This run uses the ASAP7 PDK with modified .lib files. The gates' delay, capacitance and power values were changed, so the results differ from those of the original ASAP7. The other PDK files (.lef, .gds, wire RC) are unchanged.

==> config.mk <==
export PLATFORM = asap7
export DESIGN_NAME = fetch_sequencer
export DESIGN_NICKNAME = d
export VERILOG_FILES = /design/src/rtl/fetch_sequencer_pkg.sv /design/src/rtl/ras_stack.sv /design/src/rtl/fetch_sequencer.sv
export SDC_FILE = /design/constraint.sdc
export NUM_CORES = 1
export LEC_CHECK = 0
export ABC_AREA = 0
export BC_NLDM_LIB_FILES = /design/modified/asap7sc7p5t_AO_RVT_FF_nldm_211120.lib /design/modified/asap7sc7p5t_INVBUF_RVT_FF_nldm_220122.lib /design/modified/asap7sc7p5t_OA_RVT_FF_nldm_211120.lib /design/modified/asap7sc7p5t_SIMPLE_RVT_FF_nldm_211120.lib /design/modified/asap7sc7p5t_SEQ_RVT_FF_nldm_220123.lib
export BUFFER_PORTS_ARGS = -buffer_cell BUFx4_ASAP7_75t_R
export CAP_MARGIN = 20
export CORE_MARGIN = 1
export CORE_UTILIZATION = 63
export CORNER = BC
export CTS_CLUSTER_SIZE = 10
export DETAILED_ROUTE_END_ITERATION = 7
export PLACE_DENSITY_LB_ADDON = 0.12
export SYNTH_ARGS = -nofsm -noshare
export SYNTH_HDL_FRONTEND = slang
export SYNTH_SLANG_ARGS = --single-unit
==> constraint.sdc <==
# times in ps, capacitances in fF
create_clock -name clk -period 440 [get_ports clk]
set_input_delay 0 -clock clk [delete_from_list [all_inputs] [get_ports clk]]
set_output_delay 0 -clock clk [all_outputs]
set_load 1 [all_outputs]
==> src/rtl/fetch_sequencer_pkg.sv <==
// Shared CPU fetch-control definitions: PC select codes, sequencer FSM
// states and the NOP encoding inserted by the IF stage on a kill.
package fetch_sequencer_pkg;

    typedef enum logic [1:0] {
        PC_SEQ = 2'd0,  // PC+1
        PC_JMP = 2'd1,  // J-type target (JMP and CALL)
        PC_BR  = 2'd2,  // I-type target (taken branch)
        PC_RET = 2'd3   // ReturnAddress from the RAS
    } pcsrc_e;

    typedef enum logic {
        ST_RUN  = 1'b0,
        ST_HOLD = 1'b1
    } seq_state_e;

    localparam logic [31:0] NOP_INSN = 32'h0000_0000;

endpackage

==> src/rtl/ras_stack.sv <==
// Circular return-address stack. A push onto a full stack overwrites the
// oldest entry; a pop on an empty stack leaves it empty. Both cases latch a
// sticky error flag that only reset clears.
module ras_stack
    import fetch_sequencer_pkg::*;
#(
    parameter int RAS_DEPTH = 4,
    parameter int AW        = 16,
    localparam int PW       = $clog2(RAS_DEPTH),
    localparam int CW       = $clog2(RAS_DEPTH) + 1
) (
    input  logic          clk,
    input  logic          reset_n,
    input  logic          push,
    input  logic          pop,
    input  logic [AW-1:0] push_addr,
    output logic [AW-1:0] top,
    output logic [CW-1:0] count,
    output logic          overflow,
    output logic          underflow
);

    localparam logic [CW-1:0] FULL = CW'(RAS_DEPTH);

    logic [AW-1:0] ent_q [RAS_DEPTH];
    logic [AW-1:0] ent_d [RAS_DEPTH];
    logic [PW-1:0] ptr_q, ptr_d;      // next free slot; top is ptr_q-1
    logic [CW-1:0] cnt_q, cnt_d;
    logic          ovf_q, ovf_d;
    logic          unf_q, unf_d;
    logic [PW-1:0] top_idx;

    assign top_idx = ptr_q - PW'(1);

    // Next-state for pointer, count, flags and entry array; pop wins a tie
    always_comb begin
        ent_d = ent_q;
        ptr_d = ptr_q;
        cnt_d = cnt_q;
        ovf_d = ovf_q;
        unf_d = unf_q;
        if (pop) begin
            if (cnt_q == '0) begin
                unf_d = 1'b1;
            end else begin
                ptr_d = top_idx;
                cnt_d = cnt_q - CW'(1);
            end
        end else if (push) begin
            ent_d[ptr_q] = push_addr;
            ptr_d        = ptr_q + PW'(1);
            if (cnt_q == FULL) begin
                ovf_d = 1'b1;
            end else begin
                cnt_d = cnt_q + CW'(1);
            end
        end
    end

    // Control state, asynchronously cleared
    always_ff @(posedge clk or negedge reset_n) begin
        if (!reset_n) begin
            ptr_q <= '0;
            cnt_q <= '0;
            ovf_q <= 1'b0;
            unf_q <= 1'b0;
        end else begin
            ptr_q <= ptr_d;
            cnt_q <= cnt_d;
            ovf_q <= ovf_d;
            unf_q <= unf_d;
        end
    end

    // Entry storage; contents are don't-care while count is zero
    always_ff @(posedge clk) begin
        ent_q <= ent_d;
    end

    assign top       = (cnt_q == '0) ? '0 : ent_q[top_idx];
    assign count     = cnt_q;
    assign overflow  = ovf_q;
    assign underflow = unf_q;

endmodule

==> src/rtl/fetch_sequencer.sv <==
// Fetch sequencer: picks the next-PC source from the ID-stage control class,
// kills the wrong-path IF instruction on redirects, and inserts a single
// cycle load-use stall that defers any redirect to the following cycle.
module fetch_sequencer
    import fetch_sequencer_pkg::*;
#(
    parameter int RAS_DEPTH = 4,
    parameter int AW        = 16,
    localparam int CW       = $clog2(RAS_DEPTH) + 1
) (
    input  logic          clk,
    input  logic          reset_n,
    input  logic          id_valid,
    input  logic          id_is_jmp,
    input  logic          id_is_call,
    input  logic          id_is_ret,
    input  logic          id_is_branch,
    input  logic          branch_taken,
    input  logic [AW-1:0] id_npc,
    input  logic          load_use_hazard,
    output logic [1:0]    PCsrc,
    output logic          stall,
    output logic          kill,
    output logic [AW-1:0] ReturnAddress,
    output logic [CW-1:0] ras_count,
    output logic          ras_overflow,
    output logic          ras_underflow
);

    seq_state_e    state_q, state_d;
    pcsrc_e        pcsrc_c;
    logic          stall_c, kill_c;
    logic          push, pop;
    logic [AW-1:0] ras_top;

    // State register; HOLD marks that the last cycle was a load-use stall
    always_ff @(posedge clk or negedge reset_n) begin
        if (!reset_n) begin
            state_q <= ST_RUN;
        end else begin
            state_q <= state_d;
        end
    end

    // Next state and Mealy redirect decision; ret > call > jmp > branch
    always_comb begin
        state_d = ST_RUN;
        stall_c = 1'b0;
        kill_c  = 1'b0;
        pcsrc_c = PC_SEQ;
        push    = 1'b0;
        pop     = 1'b0;
        if (state_q == ST_RUN && load_use_hazard) begin
            stall_c = 1'b1;
            state_d = ST_HOLD;
        end else if (id_valid) begin
            if (id_is_ret) begin
                pcsrc_c = PC_RET;
                kill_c  = 1'b1;
                pop     = 1'b1;
            end else if (id_is_call) begin
                pcsrc_c = PC_JMP;
                kill_c  = 1'b1;
                push    = 1'b1;
            end else if (id_is_jmp) begin
                pcsrc_c = PC_JMP;
                kill_c  = 1'b1;
            end else if (id_is_branch && branch_taken) begin
                pcsrc_c = PC_BR;
                kill_c  = 1'b1;
            end
        end
    end

    ras_stack #(
        .RAS_DEPTH (RAS_DEPTH),
        .AW        (AW)
    ) u_ras (
        .clk       (clk),
        .reset_n   (reset_n),
        .push      (push),
        .pop       (pop),
        .push_addr (id_npc),
        .top       (ras_top),
        .count     (ras_count),
        .overflow  (ras_overflow),
        .underflow (ras_underflow)
    );

    // Outputs are held quiet while reset is asserted
    assign stall         = reset_n & stall_c;
    assign kill          = reset_n & kill_c;
    assign PCsrc         = reset_n ? pcsrc_c : PC_SEQ;
    assign ReturnAddress = reset_n ? ras_top : '0;

endmodule

==> asap7_excerpts/config.mk <==
# From asap7/config.mk (excerpt)
# The design's config.mk overrides what is set with ?=.
export DONT_USE_CELLS          = *x1p*_ASAP7* *xp*_ASAP7*
export DONT_USE_CELLS          += SDF* ICG*
export MIN_ROUTING_LAYER       ?= M2
export MIN_CLK_ROUTING_LAYER   ?= M4
export MAX_ROUTING_LAYER       ?= M7
==> asap7_excerpts/tech.lef <==
# From asap7/lef/asap7_tech_1x_201209.lef (excerpt)
LAYER M1
  TYPE ROUTING ;
  DIRECTION VERTICAL ;
  PITCH 0.036 ;
  WIDTH 0.018 ;
END M1
LAYER M2
  TYPE ROUTING ;
  DIRECTION HORIZONTAL ;
  WIDTH 0.018 ;
  PITCH 0.045 0.036 ;
END M2
LAYER M3
  TYPE ROUTING ;
  DIRECTION VERTICAL ;
  PITCH 0.036 ;
  WIDTH 0.018 ;
END M3
LAYER M4
  TYPE ROUTING ;
  DIRECTION HORIZONTAL ;
  PITCH 0.048 ;
  WIDTH 0.024 ;
END M4
LAYER M5
  TYPE ROUTING ;
  DIRECTION VERTICAL ;
  PITCH 0.048 ;
  WIDTH 0.024 ;
END M5
LAYER M6
  TYPE ROUTING ;
  DIRECTION HORIZONTAL ;
  PITCH 0.064 ;
  WIDTH 0.032 ;
END M6
LAYER M7
  TYPE ROUTING ;
  DIRECTION VERTICAL ;
  PITCH 0.064 ;
  WIDTH 0.032 ;
  TYPE ROUTING ;
  DIRECTION VERTICAL ;
END M7
# From asap7/lef/asap7sc7p5t_28_R_1x_220121a.lef (excerpt)
SITE asap7sc7p5t
  CLASS CORE ;
  SIZE 0.054 BY 0.270 ;
END asap7sc7p5t
==> asap7_excerpts/setRC.tcl <==
# From asap7/setRC.tcl (excerpt)
# Resistance in kohm and capacitance in fF, per um of wire. Final timing uses extracted values instead.
set_layer_rc -layer M2 -resistance 4.62311E-02 -capacitance 1.84542E-01
set_layer_rc -layer M3 -resistance 3.63251E-02 -capacitance 1.53955E-01
set_layer_rc -layer M4 -resistance 2.03083E-02 -capacitance 1.89434E-01
set_layer_rc -layer M5 -resistance 1.93005E-02 -capacitance 1.71593E-01
set_layer_rc -layer M6 -resistance 1.18619E-02 -capacitance 1.76146E-01
set_layer_rc -layer M7 -resistance 1.25311E-02 -capacitance 1.47030E-01
set_wire_rc -signal -resistance 3.23151E-02 -capacitance 1.73323E-01
set_wire_rc -clock -resistance 5.13971E-02 -capacitance 1.44549E-01
==> asap7_excerpts/modified/cells.lib <==
/* modified .lib (not the original values) */
/* Excerpt of the modified library that the flow read. It holds, for a selection of cell families,
   the type with the most instances after synthesis of the first run. It also covers part of the
   worst setup path after layout of the first run. Some of that path's arcs have their delay table,
   with only the index points near the path's slews and loads. Where several tables fit an arc's
   edges, the slowest sets its delay; tables that set no delay on this path are left out. The other
   tables are samples, cut to their first index points. Units and nominal conditions, the same in
   each file, are given once. Other cells, attributes and tables are omitted. */
/* /design/modified/asap7sc7p5t_AO_RVT_FF_nldm_211120.lib (modified) */
library (asap7sc7p5t_AO_RVT_FF_nldm_211120) {
  delay_model : table_lookup;
  capacitive_load_unit (1,ff);
  leakage_power_unit : "1pW";
  time_unit : "1ps";
  voltage_unit : "1V";
  nom_voltage : 0.77;
  lu_table_template (delay_template_7x7_x1) {
    variable_1 : input_net_transition;
    variable_2 : total_output_net_capacitance;
  }
  cell (AO21x1_ASAP7_75t_R) {
    area : 0.08748;
    leakage_power () {
      value : 85.2957;
    }
    pin (Y) {
      direction : output;
      function : "(A1 * A2) + (B)";
      max_capacitance : 46.08;
      timing () {
        related_pin : "A1";
        timing_sense : positive_unate;
        timing_type : combinational;
        cell_rise (delay_template_7x7_x1) {
          index_1 ("5, 10, 20");
          index_2 ("0.72, 1.44");
          values ( \
            "16.7355, 19.8228", \
            "17.9271, 21.0195", \
            "19.9001, 23.049" \
          );
        }
      }
    }
    pin (A1) {
      direction : input;
      capacitance : 0.917612;
    }
    pin (A2) {
      direction : input;
      capacitance : 0.938576;
    }
    pin (B) {
      direction : input;
      capacitance : 0.939005;
    }
  }
}
/* /design/modified/asap7sc7p5t_INVBUF_RVT_FF_nldm_220122.lib (modified) */
library (asap7sc7p5t_INVBUF_RVT_FF_nldm_211120) {
  lu_table_template (delay_template_7x7_x1) {
    variable_1 : input_net_transition;
    variable_2 : total_output_net_capacitance;
  }
  cell (BUFx2_ASAP7_75t_R) {
    area : 0.0729;
    leakage_power () {
      value : 49.5778;
    }
    pin (Y) {
      direction : output;
      function : "A";
      max_capacitance : 92.16;
      timing () {
        related_pin : "A";
        timing_sense : positive_unate;
        timing_type : combinational;
        cell_rise (delay_template_7x7_x1) {
          index_1 ("10, 20, 40");
          index_2 ("1.44, 2.88");
          values ( \
            "16.9625, 19.6846", \
            "20.1871, 22.8922", \
            "24.5649, 27.3571" \
          );
        }
      }
    }
    pin (A) {
      direction : input;
      capacitance : 0.600124;
    }
  }
  cell (INVx1_ASAP7_75t_R) {
    area : 0.04374;
    leakage_power () {
      value : 37.5086;
    }
    pin (Y) {
      direction : output;
      function : "!A";
      max_capacitance : 46.08;
    }
    pin (A) {
      direction : input;
      capacitance : 0.683716;
    }
  }
  cell (INVx2_ASAP7_75t_R) {
    area : 0.05832;
    pin (Y) {
      direction : output;
      function : "!A";
      max_capacitance : 92.16;
      timing () {
        related_pin : "A";
        timing_sense : negative_unate;
        timing_type : combinational;
        cell_fall (delay_template_7x7_x1) {
          index_1 ("5, 10");
          index_2 ("1.44, 2.88");
          values ( \
            "6.26396, 8.68619", \
            "7.82446, 10.7804" \
          );
        }
      }
    }
    pin (A) {
      direction : input;
      capacitance : 1.32045;
    }
  }
}
/* /design/modified/asap7sc7p5t_OA_RVT_FF_nldm_211120.lib (modified) */
library (asap7sc7p5t_OA_RVT_FF_nldm_211120) {
  lu_table_template (delay_template_7x7_x1) {
    variable_1 : input_net_transition;
    variable_2 : total_output_net_capacitance;
  }
  power_lut_template (power_template_7x7_x1) {
    variable_1 : input_transition_time;
    variable_2 : total_output_net_capacitance;
  }
  cell (OA211x2_ASAP7_75t_R) {
    area : 0.11664;
    leakage_power () {
      value : 115.364;
    }
    pin (Y) {
      direction : output;
      function : "(A1 * B * C) + (A2 * B * C)";
      max_capacitance : 92.16;
      internal_power () {
        related_pin : "C";
        when : "(!A1 * A2 * B)";
        rise_power (power_template_7x7_x1) {
          index_1 ("5, 10, 20");
          index_2 ("1.44, 2.88, 5.76");
          values ( \
            "0.292664, 0.300315, 0.31209", \
            "0.28995, 0.297342, 0.309219", \
            "0.286581, 0.292826, 0.296468" \
          );
        }
      }
    }
    pin (A1) {
      direction : input;
      capacitance : 0.562813;
    }
    pin (A2) {
      direction : input;
      capacitance : 0.593236;
    }
    pin (B) {
      direction : input;
      capacitance : 0.454498;
    }
    pin (C) {
      direction : input;
      capacitance : 0.465151;
    }
  }
  cell (OA21x2_ASAP7_75t_R) {
    area : 0.10206;
    pin (Y) {
      direction : output;
      function : "(A1 * B) + (A2 * B)";
      max_capacitance : 92.16;
      timing () {
        related_pin : "B";
        timing_sense : positive_unate;
        timing_type : combinational;
        when : "(A1 * !A2)";
        cell_rise (delay_template_7x7_x1) {
          index_1 ("10, 20, 40, 80");
          index_2 ("1.44, 2.88");
          values ( \
            "17.8242, 20.4755", \
            "19.6889, 22.3364", \
            "22.5815, 25.2981", \
            "26.7447, 29.516" \
          );
        }
      }
    }
    pin (A1) {
      direction : input;
      capacitance : 0.643091;
    }
    pin (A2) {
      direction : input;
      capacitance : 0.67443;
    }
    pin (B) {
      direction : input;
      capacitance : 0.661774;
    }
  }
}
/* /design/modified/asap7sc7p5t_SIMPLE_RVT_FF_nldm_211120.lib (modified) */
library (asap7sc7p5t_SIMPLE_RVT_FF_nldm_250407) {
  lu_table_template (delay_template_7x7) {
    variable_1 : input_net_transition;
    variable_2 : total_output_net_capacitance;
  }
  power_lut_template (power_template_7x7) {
    variable_1 : input_transition_time;
    variable_2 : total_output_net_capacitance;
  }
  cell (AND3x1_ASAP7_75t_R) {
    area : 0.08748;
    cell_leakage_power : 43.2031;
    leakage_power () {
      value : 43.2031;
    }
    pin (Y) {
      direction : output;
      function : "(A * B * C)";
      max_capacitance : 46.08;
      timing () {
        related_pin : "A";
        timing_sense : positive_unate;
        timing_type : combinational;
        cell_rise (delay_template_7x7) {
          index_1 ("5, 10");
          index_2 ("0.72, 1.44");
          values ( \
            "17.3172, 20.1316", \
            "18.6977, 21.4965" \
          );
        }
      }
    }
    pin (A) {
      direction : input;
      capacitance : 0.653322;
    }
    pin (B) {
      direction : input;
      capacitance : 0.612447;
    }
    pin (C) {
      direction : input;
      capacitance : 0.645417;
    }
  }
  cell (NAND2x1_ASAP7_75t_R) {
    area : 0.08748;
    cell_leakage_power : 62.7996;
    leakage_power () {
      value : 62.7996;
    }
    pin (Y) {
      direction : output;
      function : "(!A) + (!B)";
      max_capacitance : 46.08;
      internal_power () {
        related_pin : "B";
        rise_power (power_template_7x7) {
          index_1 ("5, 10, 20");
          index_2 ("0.72, 1.44, 2.88");
          values ( \
            "0.416977, 0.455891, 0.491496", \
            "0.380308, 0.414069, 0.453339", \
            "0.367344, 0.387541, 0.414638" \
          );
        }
      }
    }
    pin (A) {
      direction : input;
      capacitance : 1.15451;
    }
    pin (B) {
      direction : input;
      capacitance : 1.15619;
    }
  }
  cell (NAND2x2_ASAP7_75t_R) {
    area : 0.1458;
    pin (Y) {
      direction : output;
      function : "(!A) + (!B)";
      max_capacitance : 92.16;
      timing () {
        related_pin : "A";
        timing_sense : negative_unate;
        timing_type : combinational;
        cell_rise (delay_template_7x7) {
          index_1 ("20, 40");
          index_2 ("2.88, 5.76, 11.52, 23.04");
          values ( \
            "13.336, 17.0779, 24.1287, 38.087", \
            "17.747, 22.6265, 30.5005, 44.4808" \
          );
        }
      }
    }
    pin (A) {
      direction : input;
      capacitance : 2.24603;
    }
    pin (B) {
      direction : input;
      capacitance : 2.37728;
    }
  }
  cell (NOR2x1_ASAP7_75t_R) {
    area : 0.08748;
    cell_leakage_power : 31.1936;
    leakage_power () {
      value : 31.1936;
    }
    pin (Y) {
      direction : output;
      function : "(!A * !B)";
      max_capacitance : 46.08;
      timing () {
        related_pin : "A";
        timing_sense : negative_unate;
        timing_type : combinational;
        cell_rise (delay_template_7x7) {
          index_1 ("5, 10, 20");
          index_2 ("0.72, 1.44");
          values ( \
            "6.86443, 8.7756", \
            "8.09743, 10.0696", \
            "9.68593, 12.0373" \
          );
        }
      }
    }
    pin (A) {
      direction : input;
      capacitance : 1.42717;
    }
    pin (B) {
      direction : input;
      capacitance : 1.44649;
    }
  }
  cell (OR4x1_ASAP7_75t_R) {
    area : 0.10206;
    cell_leakage_power : 54.6321;
    leakage_power () {
      value : 54.6321;
    }
    pin (Y) {
      direction : output;
      function : "(A) + (B) + (C) + (D)";
      max_capacitance : 46.08;
    }
    pin (A) {
      direction : input;
      capacitance : 0.873717;
    }
    pin (B) {
      direction : input;
      capacitance : 0.816148;
    }
    pin (C) {
      direction : input;
      capacitance : 0.814404;
    }
    pin (D) {
      direction : input;
      capacitance : 0.838489;
    }
  }
  cell (OR5x1_ASAP7_75t_R) {
    area : 0.11664;
    pin (Y) {
      direction : output;
      function : "(A) + (B) + (C) + (D) + (E)";
      max_capacitance : 46.08;
      timing () {
        related_pin : "D";
        timing_sense : positive_unate;
        timing_type : combinational;
        cell_fall (delay_template_7x7) {
          index_1 ("10, 20, 40");
          index_2 ("23.04, 46.08");
          values ( \
            "72.6293, 115.365", \
            "73.9607, 116.697", \
            "76.2705, 118.991" \
          );
        }
      }
    }
    pin (A) {
      direction : input;
      capacitance : 0.754562;
    }
    pin (B) {
      direction : input;
      capacitance : 0.694896;
    }
    pin (C) {
      direction : input;
      capacitance : 0.69223;
    }
    pin (D) {
      direction : input;
      capacitance : 0.69277;
    }
    pin (E) {
      direction : input;
      capacitance : 0.746993;
    }
  }
  cell (TIEHIx1_ASAP7_75t_R) {
    area : 0.04374;
    cell_leakage_power : 0.683228;
    leakage_power () {
      value : 0.683228;
    }
    pin (H) {
      direction : output;
      function : "1";
    }
  }
  cell (XNOR2x2_ASAP7_75t_R) {
    area : 0.16038;
    cell_leakage_power : 158.996;
    leakage_power () {
      value : 158.996;
    }
    pin (Y) {
      direction : output;
      function : "(A * B) + (!A * !B)";
      max_capacitance : 92.16;
      timing () {
        related_pin : "A";
        timing_sense : non_unate;
        timing_type : combinational;
        cell_rise (delay_template_7x7) {
          index_1 ("5, 10, 20");
          index_2 ("1.44, 2.88, 5.76");
          values ( \
            "18.4544, 20.4724, 24.0954", \
            "19.4827, 21.5055, 25.1249", \
            "21.2825, 23.3027, 26.9314" \
          );
        }
      }
    }
    pin (A) {
      direction : input;
      capacitance : 1.41773;
    }
    pin (B) {
      direction : input;
      capacitance : 1.32879;
    }
  }
}
/* /design/modified/asap7sc7p5t_SEQ_RVT_FF_nldm_220123.lib (modified) */
library (asap7sc7p5t_SEQ_RVT_FF_nldm_220123) {
  lu_table_template (delay_template_7x7) {
    variable_1 : input_net_transition;
    variable_2 : total_output_net_capacitance;
  }
  power_lut_template (passive_power_template_7x1) {
    variable_1 : input_transition_time;
  }
  cell (DFFASRHQNx1_ASAP7_75t_R) {
    area : 0.37908;
    pin (QN) {
      direction : output;
      function : "IQN";
      max_capacitance : 46.08;
      timing () {
        related_pin : "CLK";
        timing_sense : non_unate;
        timing_type : rising_edge;
        cell_fall (delay_template_7x7) {
          index_1 ("20, 40, 80, 160");
          index_2 ("2.88, 5.76, 11.52");
          values ( \
            "69.4948, 82.5928, 103.717", \
            "75.1219, 88.2305, 109.368", \
            "82.618, 95.7206, 116.88", \
            "92.411, 105.504, 126.632" \
          );
        }
      }
    }
    pin (CLK) {
      direction : input;
      capacitance : 0.734602;
    }
    pin (D) {
      direction : input;
      capacitance : 0.910206;
    }
    pin (RESETN) {
      direction : input;
      capacitance : 1.17225;
    }
    pin (SETN) {
      direction : input;
      capacitance : 1.70011;
    }
    ff (IQN,IQNN) {
      clear : "!SETN";
      clocked_on : "CLK";
      next_state : "!D";
      preset : "!RESETN";
    }
  }
  cell (DFFHQNx1_ASAP7_75t_R) {
    area : 0.2916;
    leakage_power () {
      value : 132.614;
    }
    pin (QN) {
      direction : output;
      function : "IQN";
      max_capacitance : 46.08;
    }
    pin (CLK) {
      direction : input;
      capacitance : 0.762135;
      internal_power () {
        when : "(!D * !QN)";
        fall_power (passive_power_template_7x1) {
          index_1 ("5, 10");
          values ( \
            "1.24089, 1.23088" \
          );
        }
      }
    }
    pin (D) {
      direction : input;
      capacitance : 0.907171;
    }
    ff (IQN,IQNN) {
      clocked_on : "CLK";
      next_state : "!D";
    }
  }
}
Results with the modified .lib:
# Use of the excerpt's cells after synthesis of the first run
[synth_cell_usage]
columns = ["lib_cell", "count", "total_area_um2"]
rows = [
  ["DFFHQNx1", 64, 18.662],
  ["NAND2x1", 49, 4.287],
  ["INVx1", 42, 1.837],
  ["OA211x2", 35, 4.082],
  ["AND3x1", 35, 3.062],
  ["OA21x2", 34, 3.470],
  ["AO21x1", 32, 2.799],
  ["BUFx2", 18, 1.312],
  ["NOR2x1", 17, 1.487],
  ["DFFASRHQNx1", 8, 3.033],
  ["XNOR2x2", 3, 0.481],
  ["NAND2x2", 3, 0.437],
  ["OR4x1", 3, 0.306],
  ["INVx2", 2, 0.117],
  ["OR5x1", 1, 0.117],
  ["TIEHIx1", 1, 0.044],
  ["other types (17)", 52, 6.459],
  ["all cells", 399, 51.992],
]

# Slew, load and delay along the final worst setup path of the first run
# With extracted wires. A load is pins plus wire; the timer also models wire resistance, so a delay can differ from the table's value at that load.
[layout_launch]
path_kind = "reg-to-reg"
launch_clock_arrival_ps = 61.9
[layout_arcs]
columns = ["lib_cell", "pins", "edges", "input_wire_delay_ps", "input_slew_ps", "load_fF", "cell_delay_ps", "t_out_ps"]
rows = [
  ["DFFASRHQNx1", "CLK->QN", "rise->fall", 0.0, 44.8, 3.06, 76.7, 138.6],
  ["NAND2x2", "A->Y", "fall->rise", 0.3, 38.3, 6.46, 22.9, 161.8],
  ["BUFx2", "A->Y", "rise->rise", 0.3, 27.8, 1.48, 21.9, 184.0],
  ["INVx2", "A->Y", "rise->fall", 0.2, 9.8, 2.88, 10.6, 194.8],
  ["OR5x1", "D->Y", "fall->fall", 0.1, 13.2, 35.06, 90.1, 285.0],
  ["NAND2x1", "B->Y", "fall->rise", 10.4, 158.1, 0.72, 23.3, 318.7],
  ["OA21x2", "B->Y", "rise->rise", 0.1, 25.5, 0.85, 19.4, 338.2],
  ["BUFx2", "A->Y", "rise->rise", 0.1, 11.7, 1.04, 16.7, 355.0],
]
[layout_path_end]
arrival_time_ps = 355.1
required_ps = 490.5
setup_slack_ps = 135.4

Results with the modified .lib:
==> results of run 1 <==
final cells by class:
cell class,instances,share of cell area [%]
multi-input cells,251,39.2
clock inverters,7,1.81
repair buffers,135,17.6
inverters,45,3.19
tie cells,8,0.543
clock buffers,9,1.02
flip-flops and latches,72,33.7
well taps,66,2.99
cells by family (layout without fill, tap and decap cells):
| group | count (synthesis) | in the layout | synth area share [%] |
|---|---|---|---|
| AOI/OAI and AO/OA | 125 | 125 | 24.9 |
| xor gates and xnor gates | 4 | 4 | 1.23 |
| buffers and inverters | 75 | 196 | 9.67 |
| DFF | 72 | 72 | 41.7 |
| other | 1 | 8 | 0.0841 |
| and+or+nand+nor | 122 | 122 | 22.4 |
power groups by stage:
stage / clock network, mW / logic, mW / registers [mW]
2_1_floorplan: 0 / 0.588 / 0.865
3_3_place_gp: 0 / 0.652 / 0.871
3_5_place_dp: 0 / 0.658 / 0.872
4_1_cts: 0.216 / 0.721 / 0.855
5_1_grt: 0.224 / 0.750 / 0.862
6_report: 0.217 / 0.724 / 0.855
what timing repair did:
action                                 in CTS  in global routing
setup endpoints to repair                   0                  0
hold buffers                               81                  0
endpoints found under the hold margin      80                  0
setup buffers                               0                  0
state kept, by name (all words and copies together) (netlist names):
name and cells:
u_ras.ent_q 64, u_ras.ptr_q 2, u_ras.overflow 1, u_ras.underflow 1
state_q 1, u_ras.count 3
synthesized netlist by cell type, types with 2 or more instances:
cell	count	area, µm²
DFFHQNx1	64	18.7
NAND2x1	49	4.29
INVx1	42	1.84
AND3x1	35	3.06
OA211x2	35	4.08
OA21x2	34	3.47
AO21x1	32	2.80
AO21x2	19	1.94
BUFx2	18	1.31
NOR2x1	17	1.49
DFFASRHQNx1	8	3.03
BUFx3	5	0.437
AND2x2	4	0.350
BUFx6f	4	0.583
AND4x1	3	0.306
AND5x2	3	0.875
NAND2x2	3	0.437
OR4x1	3	0.306
XNOR2x2	3	0.481
BUFx12f	2	0.525
INVx2	2	0.117
OAI21x1	2	0.233
OR2x2	2	0.175
per-stage QoR:
stage	hold slack (ps)	worst slack (ps)
2_1_floorplan	-23.0	215
3_3_place_gp	6.45	157
3_5_place_dp	6.28	155
4_1_cts	0.233	139
5_1_grt	0.198	126
6_report	2.23	135
layout by cell type, fill, tap and decap left out, drive strengths merged, types with 2 or more instances in the layout:
cell type	netlist	final
CKINVDC	0	2
NOR2	17	17
AND3	35	35
OR4	3	3
AO21	51	51
OR2	2	2
TIEHI	1	8
OA21	34	34
XNOR2	3	3
AND2	4	4
DFFHQN	64	64
AND5	3	3
DFFASRHQN	8	8
OA211	35	35
AND4	3	3
OAI21	2	2
NAND2	52	52
BUF	30	144
INV	45	50
metal layers:
metal	share of wire, %	vias to the layer above	GRT usage [%]
M1	-	1586	-
M2	36	2113	21.8
M3	51	222	22.0
M4	8.3	48	2.43
M5	4.1	0	3.89
M6	0	0	0
M7	0	-	0
worst max-delay path: stages, from the launching register on:
cell and delay (ps):
DFFASRHQNx1 77, NAND2x2 23, BUFx2 22, INVx2 11, OR5x1 90, NAND2x1 23, OA21x2 19, BUFx2 17
path summary, 6_finish.rpt:
kind / from / endpoint / slack [ps]
setup / recovery: state_q$_DFF_PN0_ / u_ras.ent_q[4]$_DFFE_PP_ / 135
hold / removal: load_use_hazard / state_q$_DFF_PN0_ / 2
setup reg to reg: state_q$_DFF_PN0_ / u_ras.ent_q[4]$_DFFE_PP_ / 135
hold reg to reg: u_ras.underflow$_DFFE_PN0P_ / u_ras.underflow$_DFFE_PN0P_ / 50
max in group asynchronous: reset_n / u_ras.ptr_q[0]$_DFFE_PN0P_ / 414
min in group asynchronous: reset_n / u_ras.count[1]$_DFFE_PN0P_ / 4
==> reports/qor.csv, run 1 <==
stage;metric;value;unit
outcome;status;complete, no violations;
synth;synth_cell_type_count;33;
worst_hold_path;hold-path-cell-count;6;
drt;route.m4.wl;83;µm
clock_network;clock_latency;62;ps
clock_network;cts.sinks;72;
layout;regArea;21.7;µm²
pwr;p_comb_share;40.3;%
setup_path;end_kind;flip-flop;
sta;fmax;3280;MHz
placement;dp_cells;496;
layout;area_delta_synth_final;23.9;%
sta;max_slew_margin;42.7;%
layout;final_util;80.2;%
floorplan;die_height;11.1;µm
flow_run;maxCapViolations;0;
drt;drt-pass1-iter-count;4;
setup_path;critical_path_class;reg2reg;
pwr;power.density;27900;nW/µm²
setup_path;critPathLaunchType;flip-flop;
sta;finalHoldViolCount;0;
placement;gp_congestion;0.512;
grt;grt_pass1_wl;1.66;mm
floorplan;die_area;123;µm²
layout;final_cell_count_no_fill;593;
drt;wl_m2;361;µm
placement;numPortBuffers;49;
pwr;clockPowerShare;12.1;%
clock_network;cts_root_buf;BUFx2;
synth;async_flop_share;11.1;%
drt;viasPerCell;6.69;
drt;ant_nets;0;
floorplan;pin_count;50;
pwr;sequentialPowerShare;47.6;%
synth;synth-main-ff-cell;DFFHQNx1;
drt;drc;0;
clock_network;path_clk_slew;45;ps
grt;grt-ovfl-total;0;
sta;tightest_slew;183;ps
setup_path;reg2regPathDepth;7;
synth;ys_seq_elements;72;
grt;grt_start_max_net_pins;38;
sta;skew;5.75;ps
setup_path;critPathMaxFanout;32;
clock_network;clk_path_buf_depth;2;
synth;seq_area_frac_synth;41.7;%
drt;routed_wl;1.00;mm
floorplan;start_util;64.7;%
drt;drt_iter0_drc;111;
drt;m3WireLength;515;µm
pwr;sw_frac_of_total;27.1;%
layout;diodes;0;
grt;grt_pass1_vias;3858;
sta;fin_crit_sh;69.2;%
sta;rsz0062_at_grt;false;
sta;setup-tns-final;0;ps
layout;fill_cells;395;
sta;fin_crit;305;ps
clock_network;cts_buffers;9;
layout;drive_gt1_share;49.0;%
layout;multiInputGateArea;25.2;µm²
pwr;p_sw;0.487;mW
sta;maxSlewViolCount;0;
pwr;max-vdd-ir-drop;0.00689;V
layout;stdcell_area;64.4;µm²
pwr;total_power;1.80;mW
setup_path;critPathRequiredTime;490;ps
grt;track_usage;10.3;%
synth;syn_inst;399;
pwr;p_leak;32.7;nW
clock_network;cts_tree;done;
floorplan;fp.dieW;11.1;µm
placement;dpl-instance-area;56.7;µm²
setup_path;arrival;355;ps
synth;avgSynthCellArea;0.130;µm²
worst_hold_path;min_path_type;in2reg;
floorplan;rows;33;
placement;hpwl;604;µm
drt;num_vias;3969;
synth;synth_area;52.0;µm²
layout;final_nets;547;
clock_network;cts_htree_levels;3;
clock_network;cts_resized;0;
sta;finalSetupViolations;0;
floorplan;core_region_area;80.4;µm²
drt;wl_per_cell;1.69;µm
pwr;intPower;1.31;mW
synth;yosysWarnings;1;
(Power assumes the default switching activity.)
==> run 2, diff against run 1 <==
--- a/config.mk
+++ b/config.mk
@@ -10,7 +10,7 @@
 export BUFFER_PORTS_ARGS = -buffer_cell BUFx4_ASAP7_75t_R
 export CAP_MARGIN = 20
 export CORE_MARGIN = 1
-export CORE_UTILIZATION = 63
+export CORE_UTILIZATION = 58
 export CORNER = BC
 export CTS_CLUSTER_SIZE = 10
 export DETAILED_ROUTE_END_ITERATION = 7
==> constraint.sdc (replaced) <==
# times in ps, capacitances in fF
create_clock -name clk -period 290 [get_ports clk]
set_input_delay 0 -clock clk [delete_from_list [all_inputs] [get_ports clk]]
set_output_delay 0 -clock clk [all_outputs]
set_load 1 [all_outputs]
Results with the modified .lib:
==> run 2 against run 1 <==
Net effect:
- the run now ends with setup timing unresolved
- register-to-register slack worse by 100 ps
- clock skew rose by 0.44 ps
- global-route usage is 0.84 points lower
- final area increased by 0.88%
- non-clock buffer count up 3
- sequential power grew 52%
- first-iteration DRC count down 21%
- largest cell class unchanged
==> reports/qor.csv, run 2 (same netlist as run 1, synthesis figures left out) <==
stage;metric;value;unit;change
outcome;status;finished, violations left;;was complete, no violations
outcome;violations;setup timing;;
floorplan;rows;34;;was 33
setup_path;arrival;306;ps;was 355 ps
drt;drt_iter0_drc;88;;was 111
drt;viasPerCell;6.61;;was 6.69
placement;numPortBuffers;49;;unchanged
pwr;max-vdd-ir-drop;0.0124;V;was 0.00689 V
clock_network;cts_tree;done;;unchanged
placement;gp_congestion;0.545;;was 0.512
pwr;p_leak;33.2;nW;was 32.7 nW
sta;rsz0062_at_grt;false;;unchanged
placement;dp_cells;504;;was 496
pwr;power.density;43400;nW/µm²;was 27900 nW/µm²
drt;drt-pass1-iter-count;4;;unchanged
layout;area_delta_synth_final;25.0;%;was 23.9%
floorplan;pin_count;50;;unchanged
sta;tightest_slew;125;ps;was 183 ps
setup_path;critical_path_class;reg2out;;was reg2reg
layout;layout_commonest_cell;BUFx2;;unchanged
clock_network;clk_path_buf_depth;2;;unchanged
clock_network;cts_root_buf;BUFx2;;unchanged
placement;place_ws;47.1;ps;was 155 ps
layout;top_register;u_ras.ent_q;;unchanged
layout;fill_cells;462;;was 395
setup_path;rr_startpoint;state_q$_DFF_PN0_;;unchanged
grt;grt-ovfl-total;0;;unchanged
sta;maxSlewViolCount;0;;unchanged
layout;drive_gt1_share;49.1;%;was 49.0%
layout;stdcell_area;65.0;µm²;was 64.4 µm²
worst_hold_path;min_path_type;in2reg;;unchanged
sta;finalHoldViolCount;0;;unchanged
layout;final_nets;550;;was 547
worst_hold_path;worstHoldEndpoint;state_q$_DFF_PN0_;;unchanged
grt;grt_start_max_net_pins;83;;was 38
drt;wl_per_cell;1.68;µm;was 1.69 µm
setup_path;r2r_end;u_ras.ent_q[10]$_DFFE_PP_;;was u_ras.ent_q[4]$_DFFE_PP_
worst_hold_path;hold-path-cell-count;6;;unchanged
setup_path;reg2reg_slack;32;ps;was 135 ps
drt;ant_nets;0;;unchanged
layout;mostFrequentLayoutCells;BUFx2 (87), DFFHQNx1 (64), NAND2x1 (49), BUFx4 (49), INVx1 (42);;was BUFx2 (90), DFFHQNx1 (64), NAND2x1 (49), BUFx4 (49), INVx1 (42)
clock_network;cts_htree_levels;3;;unchanged
floorplan;die_height;11.5;µm;was 11.1 µm
floorplan;fp.dieW;11.5;µm;was 11.1 µm
layout;final_cell_count_no_fill;597;;was 593
clock_network;path_clk_slew;41;ps;was 45 ps
grt;use_m3;19.6;%;was 22.0%
sta;fin_crit;306;ps;
drt;drc;0;;unchanged
clock_network;cts.sinks;72;;unchanged
sta;fmax;3260;MHz;
floorplan;start_util;60.3;%;was 64.7%
grt;track_usage;9.50;%;was 10.3%
sta;setup-tns-final;-86.1;ps;was 0 ps
placement;hpwl;632;µm;was 604 µm
setup_path;end_kind;output pin;;was flip-flop
layout;diodes;0;;unchanged
sta;max_slew_margin;60.8;%;was 42.7%
flow_run;maxCapViolations;0;;unchanged
grt;grt_pass1_vias;3671;;was 3858
sta;setup_ws;-16.4;ps;was 135 ps
grt;use_m2;20.4;%;was 21.8%
drt;num_vias;3949;;was 3969
sta;fin_crit_sh;106;%;
clock_network;clock_latency;61;ps;was 62 ps
sta;skew;6.19;ps;was 5.75 ps
worst_hold_path;min_from;load_use_hazard;;unchanged
sta;finalSetupViolations;7;;was 0
setup_path;reg2regPathDepth;8;;was 7
grt;busiest_layer;M2;;was M3
layout;largest_reg_flops;64;;unchanged
placement;dpl-instance-area;57.4;µm²;was 56.7 µm²
setup_path;critPathLaunchType;flip-flop;;unchanged
floorplan;core_region_area;86.3;µm²;was 80.4 µm²
setup_path;critPathMaxFanout;82;;was 32
floorplan;die_area;131;µm²;was 123 µm²
clock_network;cts_buffers;9;;unchanged
drt;routed_wl;1.00;mm;about the same
grt;global_route.usage.m4;2.77;%;was 2.43%
grt;grt_pass1_wl;1.66;mm;about the same
setup_path;critPathRequiredTime;290;ps;was 490 ps
-- run 2: power breakdown --
group	leakage (nW)	switching [mW]	internal, mW	total [mW]
clock network	0.931	0.175	0.234	0.409
registers	9.39	0.119	1.18	1.30
logic	22.9	0.414	0.700	1.11
total	33.2	0.709	2.11	2.82
-- run 2: cell type report --
| type | count | area, µm² | share of cell area, % |
|---|---|---|---|
| clock inverters | 2 | 0.204 | 0.314 |
| multi-input cells | 251 | 25.2 | 38.8 |
| clock buffers | 13 | 1.59 | 2.45 |
| well taps | 68 | 1.98 | 3.05 |
| tie cells | 8 | 0.350 | 0.538 |
| inverters | 45 | 2.06 | 3.16 |
| flip-flops and latches | 72 | 21.7 | 33.4 |
| repair buffers | 138 | 11.9 | 18.3 |
-- run 2: metal layers --
| layer | wire (µm) | vias up |
|---|---|---|
| M5 | 34 | 0 |
| M2 | 378 | 2115 |
| M7 | 0 | - |
| M4 | 88 | 37 |
| M1 | - | 1591 |
| M3 | 501 | 206 |
| M6 | 0 | 0 |
-- run 2: through the flow --
stage	power (mW)	utilization (%)	hold WS, ps
3_3_place_gp	2.33	66.6	6.13
6_report	2.82	75.3	4.86
3_5_place_dp	2.34	66.6	6.24
4_1_cts	2.82	75.3	2.79
5_1_grt	2.88	75.3	3.17
2_1_floorplan	2.21	-	-23.0
-- run 2: worst max path at each step --
stage,slack [ps],depth (start not counted),startpoint,endpoint
finish,-16,4,u_ras.ptr_q[1]$_DFFE_PN0P_,ReturnAddress[5]
global placement,48,3,u_ras.ptr_q[1]$_DFFE_PN0P_,u_ras.ent_q[37]$_DFFE_PP_
CTS,4,4,u_ras.ptr_q[1]$_DFFE_PN0P_,ReturnAddress[11]
global route,1,4,u_ras.ptr_q[1]$_DFFE_PN0P_,ReturnAddress[8]
detailed placement,47,4,state_q$_DFF_PN0_,u_ras.ent_q[38]$_DFFE_PP_
floorplan,65,6,u_ras.ptr_q[0]$_DFFE_PN0P_,u_ras.ent_q[0]$_DFFE_PP_
-- run 2: critical path: stages, from the launching register on --
cell         delay (ps)
DFFASRHQNx1          80
BUFx10               46
OA211x2              47
OA21x2               18
BUFx4                21
-- run 2: timing repair --
action                                  in CTS  in global routing
hold buffers                                78                  0
setup buffers                                0                  0
endpoints found under the setup margin       1                 16
pin swaps                                    0                  0
gates resized for setup                      1                  1
endpoints found under the hold margin       80                  0
==> run 3, diff against run 2 <==
--- a/config.mk
+++ b/config.mk
@@ -10,11 +10,12 @@
 export BUFFER_PORTS_ARGS = -buffer_cell BUFx4_ASAP7_75t_R
 export CAP_MARGIN = 20
 export CORE_MARGIN = 1
-export CORE_UTILIZATION = 58
+export CORE_UTILIZATION = 35
 export CORNER = BC
 export CTS_CLUSTER_SIZE = 10
 export DETAILED_ROUTE_END_ITERATION = 7
 export PLACE_DENSITY_LB_ADDON = 0.12
+export SETUP_SLACK_MARGIN = 10.0
 export SYNTH_ARGS = -nofsm -noshare
 export SYNTH_HDL_FRONTEND = slang
 export SYNTH_SLANG_ARGS = --single-unit
Results with the modified .lib:
==> run 3 against run 2 <==
Net effect:
- the run now ends clean
- maximum frequency increased by 14%
- final cell count increased by 4.9%
- worst hold slack better by 0.18 ps
- largest cell class unchanged
==> reports/qor.csv, run 3 (same netlist as run 1, synthesis figures left out) <==
stage;metric;value;unit;change
outcome;status;complete, no violations;;was finished, violations left
grt;use_m3;14.1;%;was 19.6%
setup_path;critical_path_class;reg2out;;unchanged
layout;fill_cells;780;;was 462
grt;busiest_layer;M2;;unchanged
layout;top_register;u_ras.ent_q;;unchanged
sta;holdWs;5.04;ps;was 4.86 ps
setup_path;critPathLaunchType;flip-flop;;unchanged
clock_network;cts_root_buf;BUFx4;;was BUFx2
layout;layout_commonest_cell;BUFx2;;unchanged
layout;mostFrequentLayoutCells;BUFx2 (79), DFFHQNx1 (64), BUFx4 (59);;was BUFx2 (87), DFFHQNx1 (64), NAND2x1 (49), BUFx4 (49), INVx1 (42)
layout;final_nets;558;;was 550
sta;rsz0062_at_grt;false;;unchanged
floorplan;start_util;36.0;%;was 60.3%
drt;num_vias;3862;;was 3949
sta;fin_crit_sh;92.7;%;was 106%
drt;route.m4.wl;72;µm;was 88 µm
grt;grt_pass1_vias;3683;;was 3671
drt;m3WireLength;542;µm;was 501 µm
clock_network;clock_latency;61;ps;about the same
grt;grt-ovfl-total;0;;unchanged
clock_network;cts.sinks;72;;unchanged
clock_network;cts_buffers;9;;unchanged
worst_hold_path;min_path_type;in2reg;;unchanged
floorplan;die_height;14.2;µm;was 11.5 µm
grt;track_usage;6.82;%;was 9.50%
sta;finalSetupViolations;0;;was 7
grt;global_route.usage.m4;3.03;%;was 2.77%
sta;fin_crit;269;ps;was 306 ps
grt;use_m2;14.2;%;was 20.4%
sta;skew;4.60;ps;was 6.19 ps
grt;grt_pass1_wl;1.70;mm;was 1.66 mm
placement;gp_congestion;0.509;;was 0.545
setup_path;r2r_end;u_ras.ent_q[7]$_DFFE_PP_;;was u_ras.ent_q[10]$_DFFE_PP_
sta;max_slew_margin;78.8;%;was 60.8%
setup_path;rr_startpoint;u_ras.ptr_q[0]$_DFFE_PN0P_;;was state_q$_DFF_PN0_
clock_network;path_clk_slew;28;ps;was 41 ps
clock_network;cts_htree_levels;3;;unchanged
drt;drc;0;;unchanged
floorplan;core_region_area;144;µm²;was 86.3 µm²
layout;final_cell_count_no_fill;626;;was 597
clock_network;clk_path_buf_depth;2;;unchanged
grt;grt_start_max_net_pins;55;;was 83
placement;numPortBuffers;49;;unchanged
floorplan;fp.dieW;14.2;µm;was 11.5 µm
drt;viasPerCell;6.17;;was 6.61
sta;maxSlewViolCount;0;;unchanged
sta;finalHoldViolCount;0;;unchanged
drt;drt-pass1-iter-count;4;;unchanged
layout;diodes;0;;unchanged
worst_hold_path;hold-path-cell-count;5;;was 6
setup_path;critPathMaxFanout;27;;was 82
sta;setup-tns-final;0;ps;was -86.1 ps
floorplan;pin_count;50;;unchanged
setup_path;end_kind;output pin;;unchanged
layout;area_delta_synth_final;28.6;%;was 25.0%
pwr;total_power;2.87;mW;was 2.82 mW
pwr;p_leak;33.9;nW;was 33.2 nW
layout;drive_gt1_share;50.0;%;was 49.1%
sta;fmax;3720;MHz;was 3260 MHz
drt;wl_per_cell;1.73;µm;was 1.68 µm
worst_hold_path;worstHoldEndpoint;u_ras.underflow$_DFFE_PN0P_;;was state_q$_DFF_PN0_
drt;routed_wl;1.09;mm;was 1.00 mm
setup_path;arrival;269;ps;was 306 ps
clock_network;cts_tree;done;;unchanged
sta;tightest_slew;67.8;ps;was 125 ps
drt;wl_m2;441;µm;was 378 µm
pwr;max-vdd-ir-drop;0.00710;V;was 0.0124 V
placement;hpwl;678;µm;was 632 µm
setup_path;reg2regPathDepth;7;;was 8
floorplan;rows;44;;was 34
drt;ant_nets;0;;unchanged
drt;drt_iter0_drc;90;;was 88
placement;dp_cells;523;;was 504
setup_path;reg2reg_slack;35;ps;was 32 ps
worst_hold_path;min_from;id_valid;;was load_use_hazard
layout;largest_reg_flops;64;;unchanged
flow_run;maxCapViolations;0;;unchanged
floorplan;die_area;201;µm²;was 131 µm²
setup_path;critPathRequiredTime;290;ps;about the same
pwr;power.density;42900;nW/µm²;was 43400 nW/µm²
-- run 3: metrics by stage --
step,cell area (µm²),utilization [%],setup WS [ps]
floorplan,52.3,-,65.3
global placement,58.0,40.2,40.4
detailed placement,58.0,40.2,37.1
CTS,65.9,45.7,11.4
global route,66.9,46.3,13.7
finish,66.9,46.3,21.1
-- run 3: worst max path at each step --
| stage | from | endpoint | slack, ps | depth (start not counted) |
|---|---|---|---|---|
| 2_1_floorplan | u_ras.ptr_q[0]$_DFFE_PN0P_ | u_ras.ent_q[0]$_DFFE_PP_ | 65 | 6 |
| 5_1_grt | u_ras.ptr_q[1]$_DFFE_PN0P_ | ReturnAddress[9] | 14 | 6 |
| 3_5_place_dp | u_ras.ptr_q[0]$_DFFE_PN0P_ | u_ras.ent_q[40]$_DFFE_PP_ | 37 | 5 |
| 4_1_cts | u_ras.ptr_q[0]$_DFFE_PN0P_ | ReturnAddress[14] | 11 | 6 |
| 3_3_place_gp | u_ras.ptr_q[0]$_DFFE_PN0P_ | u_ras.ent_q[39]$_DFFE_PP_ | 40 | 5 |
| 6_report | u_ras.ptr_q[1]$_DFFE_PN0P_ | ReturnAddress[10] | 21 | 6 |
-- run 3: per-layer routing --
layer,part of all wire [%],vias up
M4,6.6,30
M6,0,0
M2,41,2074
M7,0,-
M1,-,1608
M5,2.7,0
M3,50,150
-- run 3: worst max-delay path, stage by stage (launching register included) --
cell	delay (ps)
DFFASRHQNx1	58
BUFx3	24
BUFx4	46
NAND2x1	8
OA211x2	28
OA21x2	18
BUFx4	21
-- run 3: cell type report --
cell class	count	area, µm²	share of cell area, %
clock buffers	10	1.15	1.72
clock inverters	6	1.05	1.57
inverters	45	2.06	3.07
multi-input cells	251	25.2	37.7
flip-flops and latches	72	21.7	32.4
well taps	88	2.57	3.84
tie cells	8	0.350	0.523
repair buffers	146	12.8	19.1
-- run 3: where the power goes --
| group | switching [mW] | internal [mW] |
|---|---|---|
| registers | 0.112 | 1.18 |
| logic | 0.432 | 0.743 |
| clock network | 0.201 | 0.202 |
| total | 0.744 | 2.12 |
-- run 3: timing repair --
| action | CTS | global route |
|---|---|---|
| pin swaps | 0 | 0 |
| setup buffers | 0 | 7 |
| hold endpoints to repair | 80 | 0 |
| resized for setup | 3 | 5 |
| hold buffers | 78 | 0 |
| endpoints found under the setup margin | 16 | 16 |
| cloned | 0 | 2 |
